<file path="src/rtl/stream_word_packer.sv">
// stream_word_packer
//   Packs a framed byte stream (IN_BYTES bytes per beat, SOP/EOP framing, ready/valid) into
//   DATA_WIDTH-bit words, each with a control word carrying SOP/EOP/ERR flags, the valid byte
//   count and the packet sequence number.
//
// Ports
//   clk, rst               clock (rising edge), asynchronous active-low reset
//   in_data                beat bytes, first byte in the MSBs
//   in_valid, in_rdy       input handshake (in_rdy is combinational)
//   in_sop, in_eop         packet framing of the beat
//   in_nbytes              valid bytes on an EOP beat (0 or >IN_BYTES means IN_BYTES, flags ERR)
//   out_wr, out_rdy        output handshake; output register holds while out_wr & ~out_rdy
//   out_data               packed word, byte 0 at the MSBs, unused bytes zero
//   out_ctl                [0]SOP [1]EOP [2]ERR [15:8]bytes [31:16]seq, upper bits zero
//   pkt_count              completed packets, wraps
//   drop_cnt               beats dropped outside a packet, saturating
module stream_word_packer #(
  parameter int unsigned IN_BYTES   = 1,
  parameter int unsigned DATA_WIDTH = 480,
  parameter int unsigned CTRL_WIDTH = 32
) (
  input  logic                    clk,
  input  logic                    rst,
  input  logic [8*IN_BYTES-1:0]   in_data,
  input  logic                    in_valid,
  input  logic                    in_sop,
  input  logic                    in_eop,
  input  logic [7:0]              in_nbytes,
  output logic                    in_rdy,
  output logic                    out_wr,
  input  logic                    out_rdy,
  output logic [DATA_WIDTH-1:0]   out_data,
  output logic [CTRL_WIDTH-1:0]   out_ctl,
  output logic [15:0]             pkt_count,
  output logic [7:0]              drop_cnt
);

  localparam int unsigned WordBytes  = DATA_WIDTH / 8;
  localparam int unsigned InBits     = 8 * IN_BYTES;
  localparam logic [8:0]  WordBytesW = 9'(WordBytes);
  localparam logic [7:0]  InBytesW   = 8'(IN_BYTES);

  typedef enum logic [0:0] {StIdle, StInPkt} state_e;

  state_e                  state_q, state_d;
  logic [DATA_WIDTH-1:0]   acc_q, acc_d;
  logic [7:0]              cnt_q, cnt_d;
  logic                    first_q, first_d;
  logic [15:0]             seq_q, seq_d;
  logic [7:0]              drop_q, drop_d;
  logic                    out_wr_q, out_wr_d;
  logic [DATA_WIDTH-1:0]   out_data_q, out_data_d;
  logic [31:0]             out_ctl_q, out_ctl_d;
  logic                    pend_valid_q, pend_valid_d;
  logic [DATA_WIDTH-1:0]   pend_data_q, pend_data_d;
  logic [31:0]             pend_ctl_q, pend_ctl_d;

  logic                    nb_bad, beat_err;
  logic [7:0]              nb_eff, base_cnt;
  logic [InBits-1:0]       masked;
  logic [DATA_WIDTH-1:0]   top, base_acc, merged;
  logic [8:0]              sum_cnt;
  logic [15:0]             cur_seq;
  logic                    accept, out_free, start, abort, drop, close, base_first;
  logic [31:0]             abort_ctl, close_ctl;

  assign out_free = !out_wr_q || out_rdy;
  // A sop+closing beat arriving mid-packet yields two words in one cycle; the second waits in
  // the pending register and input is held off until it has moved to the output register.
  assign in_rdy   = out_free && !pend_valid_q;
  assign accept   = in_valid && in_rdy;

  // Beat datapath: effective byte count, masking and placement at the next free slot.
  always_comb begin
    nb_bad   = (in_nbytes == 8'd0) || (in_nbytes > InBytesW);
    nb_eff   = (in_eop && !nb_bad) ? in_nbytes : InBytesW;
    beat_err = in_eop && nb_bad;
    masked   = in_data;
    for (int i = 0; i < int'(IN_BYTES); i++) begin
      if (i >= int'(nb_eff)) masked[(int'(IN_BYTES) - 1 - i) * 8 +: 8] = 8'h00;
    end
    start      = accept && in_sop;
    abort      = start && (state_q == StInPkt);
    drop       = accept && !in_sop && (state_q == StIdle);
    base_cnt   = start ? 8'd0 : cnt_q;
    base_acc   = start ? '0 : acc_q;
    base_first = start ? 1'b1 : first_q;
    cur_seq    = abort ? seq_q + 16'd1 : seq_q;
    top        = '0;
    top[DATA_WIDTH-1 -: InBits] = masked;
    merged     = base_acc | (top >> {base_cnt, 3'b000});
    sum_cnt    = {1'b0, base_cnt} + {1'b0, nb_eff};
    close      = accept && !drop && (in_eop || (sum_cnt == WordBytesW));
    abort_ctl  = {seq_q, cnt_q, 5'b00000, 1'b1, 1'b1, first_q};
    close_ctl  = {cur_seq, sum_cnt[7:0], 5'b00000, beat_err, in_eop, base_first};
  end

  always_comb begin
    state_d      = state_q;
    acc_d        = acc_q;
    cnt_d        = cnt_q;
    first_d      = first_q;
    drop_d       = drop_q;
    out_wr_d     = out_wr_q && !out_rdy;
    out_data_d   = out_data_q;
    out_ctl_d    = out_ctl_q;
    pend_valid_d = pend_valid_q;
    pend_data_d  = pend_data_q;
    pend_ctl_d   = pend_ctl_q;
    // seq doubles as the completed-packet count: both step on every EOP word load
    seq_d        = seq_q + 16'(abort) + 16'(close && in_eop);

    if (pend_valid_q && out_free) begin
      out_wr_d     = 1'b1;
      out_data_d   = pend_data_q;
      out_ctl_d    = pend_ctl_q;
      pend_valid_d = 1'b0;
    end

    if (drop && (drop_q != 8'hFF)) drop_d = drop_q + 8'd1;

    if (accept && !drop) begin
      if (close) begin
        acc_d   = '0;
        cnt_d   = 8'd0;
        first_d = in_eop;
        state_d = in_eop ? StIdle : StInPkt;
      end else begin
        acc_d   = merged;
        cnt_d   = sum_cnt[7:0];
        first_d = base_first;
        state_d = StInPkt;
      end
    end

    // An accepted beat guarantees the output register is free on this edge.
    if (abort) begin
      out_wr_d   = 1'b1;
      out_data_d = acc_q;
      out_ctl_d  = abort_ctl;
      if (close) begin
        pend_valid_d = 1'b1;
        pend_data_d  = merged;
        pend_ctl_d   = close_ctl;
      end
    end else if (close) begin
      out_wr_d   = 1'b1;
      out_data_d = merged;
      out_ctl_d  = close_ctl;
    end
  end

  always_ff @(posedge clk or negedge rst) begin
    if (!rst) begin
      state_q      <= StIdle;
      acc_q        <= '0;
      cnt_q        <= 8'd0;
      first_q      <= 1'b0;
      seq_q        <= 16'd0;
      drop_q       <= 8'd0;
      out_wr_q     <= 1'b0;
      out_data_q   <= '0;
      out_ctl_q    <= 32'd0;
      pend_valid_q <= 1'b0;
      pend_data_q  <= '0;
      pend_ctl_q   <= 32'd0;
    end else begin
      state_q      <= state_d;
      acc_q        <= acc_d;
      cnt_q        <= cnt_d;
      first_q      <= first_d;
      seq_q        <= seq_d;
      drop_q       <= drop_d;
      out_wr_q     <= out_wr_d;
      out_data_q   <= out_data_d;
      out_ctl_q    <= out_ctl_d;
      pend_valid_q <= pend_valid_d;
      pend_data_q  <= pend_data_d;
      pend_ctl_q   <= pend_ctl_d;
    end
  end

  always_comb begin
    out_ctl       = '0;
    out_ctl[31:0] = out_ctl_q;
  end

  assign out_wr    = out_wr_q;
  assign out_data  = out_data_q;
  assign pkt_count = seq_q;
  assign drop_cnt  = drop_q;

endmodule

</file>
<file path="config.mk">
export PLATFORM = ihp-sg13g2
export DESIGN_NAME = stream_word_packer
export DESIGN_NICKNAME = d
export VERILOG_FILES = /design/src/rtl/stream_word_packer.sv
export SDC_FILE = /design/constraint.sdc
export NUM_CORES = 2
export LEC_CHECK = 0
export ABC_AREA = 1
export BUFFER_PORTS_ARGS = -buffer_cell sg13g2_buf_4
export CAP_MARGIN = 10
export CORE_MARGIN = 17
export CORE_UTILIZATION = 45
export DETAILED_ROUTE_END_ITERATION = 7
export HOLD_SLACK_MARGIN = 0.15
export SLEW_MARGIN = 20
export SYNTH_ARGS = -nofsm -noshare
export SYNTH_HDL_FRONTEND = slang
export SYNTH_SLANG_ARGS = --single-unit
export TNS_END_PERCENT = 10
</file>
<file path="constraint.sdc">
create_clock -name clk -period 6.5 [get_ports clk]
set_input_delay 1.3 -clock clk [delete_from_list [all_inputs] [get_ports clk]]
set_output_delay 1.3 -clock clk [all_outputs]
set_load 0.02 [all_outputs]
</file>
==> results.py <==
metrics = {
    "power_and_ir_drop": {
        "power.density_mw_per_mm2": 210,
        "p_leak_nw": 10200,
        "vdd_ir_drop_max_uv": 8840,
        "combinationalPowerShare_pct": 23.2,
        "clockPowerShare_pct": 24.8,
        "p_sw_mw": 8.84,
        "seqPwrFrac_pct": 52.0,
        "switching_share_pct": 26.3,
        "intPower_mw": 24.7,
    },
    "cts": {
        "cts.hold.buffers_added": 0,
        "root_buffer": "buf_16",
        "cts_sinks": 1530,
        "clk_pin_slew_worst_paths_ps": 30,
        "htreeDepth": 5,
        "clock_latency_ps": 450,
        "cts-resized-gates": 0,
        "numCtsBuffers": 241,
        "max-clock-path-buffers": 4,
        "cts_tree": "done",
        "cts_setup_buffers": 0,
    },
    "detailed_routing": {
        "wire_per_inst_um": 33.1,
        "drc": 0,
        "drt_wl_total_um": 357000,
        "drt_iter0_markers": 4532,
        "vias": 67900,
        "postRouteAntennaNets": 0,
        "vias_per_cell": 6.29,
        "drt-pass1-iter-count": 5,
    },
    "sta": {
        "final.setup.tns_ps": 0,
        "rsz0062_at_grt": "no",
        "drv_fanout": 2,
        "slew_viol_final": 0,
        "slew_headroom_pct": 56.8,
        "setup_viol": 0,
        "tightest_slew_ps": 1080,
        "clock_skew_ps": 16.0,
        "holdWs_ps": 271,
        "period_minus_slack_ps": 4770,
        "max_freq_mhz": 209,
        "hold_viol": 0,
        "finalCritPeriodShare_pct": 73.4,
    },
    "synth": {
        "synth.distinct_cells": 31,
        "syn_area_mm2": 0.140,
        "ys_seq_area_share_pct": 53.5,
        "yosys-top-cells-area": "dfrbpq_1, nor2_1, nand2_1",
        "ys_ff_latch": 1530,
        "synthCells": 9481,
        "synth_top_cell_by_area": "dfrbpq_1",
        "ys_warn_count": 1,
        "synth_top_area_share_pct": 53.5,
        "avgSynthCellArea_um2": 14.8,
    },
    "grt": {
        "antenna_found_initial": 5,
        "grt_pass1_wl_um": 522000,
        "grtUsageTotal_pct": 12.7,
        "grt_max_degree": 17,
        "grt.overflow.total": 0,
        "grt_pass1_vias": 67900,
    },
    "final_layout": {
        "fill_cells": 17500,
        "seqCellArea_mm2": 0.0750,
        "fin_nets": 10800,
        "multi_input_area_mm2": 0.0526,
        "drive_above_1_share_pct": 8.28,
        "syn_to_final_growth_pct": 14.3,
    },
    "floorplanning": {
        "dieWidth_um": 592,
        "start_util_pct": 45.2,
        "die_h_um": 592,
        "core_mm2": 0.310,
        "ios": 560,
        "placementRows": 147,
        "n_tap_cell": 0,
        "dieArea_mm2": 0.350,
    },
    "critical_path": {
        "cp_max_fo": 8,
        "required_ps": 6820,
        "worstPathArrival_ps": 5100,
        "path_class": "primary input to flop",
        "end_kind": "flop",
        "startpoint_type": "primary input",
    },
    "outcome": {
        "status": "complete, but fails checks",
        "violations": "max-fanout violations",
    },
    "place": {
        "io_buffers": 554,
        "dp_hpwl_um": 281000,
        "place.gp.congestion": 0.528,
    },
    "flow_run": {
        "max_cap_viol_count": 0,
    },
    "hold_path": {
        "hold_path.class": "flop to flop",
    },
}
[cells by family after synthesis]
logic type / after synthesis / share of synthesized area [%]
muxes: 4 / 0.0518
other: 1 / 0.00518
buffers and inverters: 1483 / 8.86
DFF: 1530 / 53.5
and+or+nand+nor: 4931 / 26.8
AOI/OAI and AO/OA: 1501 / 10.4
xor gates and xnor gates: 31 / 0.321
[through the flow]
step	std cells	setup WS [ps]	total power [mW]	util, %	cell area [um^2]
6_report	10800	1730	33.6	51.7	160000
5_1_grt	10800	1650	34.9	51.6	160000
4_1_cts	10800	2070	33.7	51.6	160000
3_5_place_dp	10500	1470	25.4	48.1	149000
3_3_place_gp	10500	1640	25.3	48.1	149000
2_1_floorplan	9485	3540	21.4	-	140000
[placed cells by master (no fill, tap or decap), types with 11 or more instances in the layout]
cell / Yosys / final
nand2b_1: 191 / 191
nand2_1: 1248 / 1248
nand4_1: 77 / 77
nor3_1: 151 / 151
xnor2_1: 26 / 26
nor2_2: 34 / 34
nand3_1: 77 / 77
buf_2: 154 / 29
nor2b_1: 97 / 97
buf_16: 3 / 242
buf_1: 398 / 1229
a22oi_1: 402 / 402
a21oi_1: 495 / 495
dfrbpq_1: 1530 / 1530
a21o_1: 74 / 74
buf_4: 88 / 556
o21ai_1: 529 / 529
nand2_2: 13 / 13
inv_1: 709 / 710
nor2_1: 2960 / 2960
inv_2: 14 / 14
antennanp: 0 / 11
nor4_1: 75 / 75
[power groups by stage]
stage / Clock, mW / Sequential [mW] / Combinational [mW]
2_1_floorplan: 0 / 18.0 / 3.44
3_3_place_gp: 0 / 17.6 / 7.73
5_1_grt: 8.68 / 17.7 / 8.54
4_1_cts: 8.33 / 17.5 / 7.86
6_report: 8.33 / 17.5 / 7.79
3_5_place_dp: 0 / 17.6 / 7.83
[final timing paths]
path	slack, ps	depth (start not counted)	to	from
max in group asynchronous	3580	8	out_data[157]	rst
min	270	2	pend_data_q[89]	pend_data_q[89]
max reg2reg	2450	16	out_data[119]	out_wr
min in group asynchronous	1300	2	pend_ctl_q[10]	rst
max	1730	18	out_data[119]	out_rdy
min reg2reg	270	2	pend_data_q[89]	pend_data_q[89]
[cells in the mapped netlist, drive strengths merged]
cell	n
nor2	2994
dfrbpq	1530
nand2	1261
buf	759
inv	724
o21ai	529
a21oi	496
a22oi	402
nand2b	191
nor3	151
nor2b	97
nand3	77
nand4	77
nor4	75
a21o	74
xnor2	26
and3	5
xor2	5
mux2	4
and2	2
nand3b	1
tielo	1
[cell type report]
| class | instances | share of cell area, % |
|---|---|---|
| repair buffers | 1817 | 10.8 |
| clock buffers | 242 | 6.86 |
| multi-input cells | 6467 | 32.9 |
| clock inverters | 1 | 0.00340 |
| flip-flops and latches | 1530 | 46.9 |
| inverters | 724 | 2.48 |
| diodes | 11 | 0.0374 |
| tie cells | 5 | 0.0227 |
[routing by layer]
layer   routed length, um  share of wire, %  vias to the layer above  GRT usage [%]
Metal5               1250              0.35                        -         0.0926
Metal4              21900               6.1                       74           1.37
Metal3             164000                46                     2194           21.0
Metal2             170000                48                    31800           29.3
Metal1                  -                 -                    33900              -
[registers in the layout, summed over array words and instances (netlist names)]
| name | count |
|---|---|
| out_data | 480 |
| out_wr | 1 |
| state_q | 1 |
| pkt_count | 16 |
| acc_q | 480 |
| pend_ctl_q | 27 |
| first_q | 1 |
| out_ctl | 27 |
| drop_cnt | 8 |
| pend_valid_q | 1 |
| cnt_q | 8 |
| pend_data_q | 480 |
[worst max-delay path: stages]
cell and delay [ps]:
buf_4 70, inv_4 20, nand2_2 40, nand4_1 330, buf_1 290, nand2_1 130
buf_1 230, nand2_1 300, inv_1 150, nand2_1 830, inv_1 750, nand4_1 210
a21o_1 160, nor2_1 70, a21oi_1 50, nand2_1 50, nor2_1 40, nor2_1 60
(Power assumes the default switching activity.)
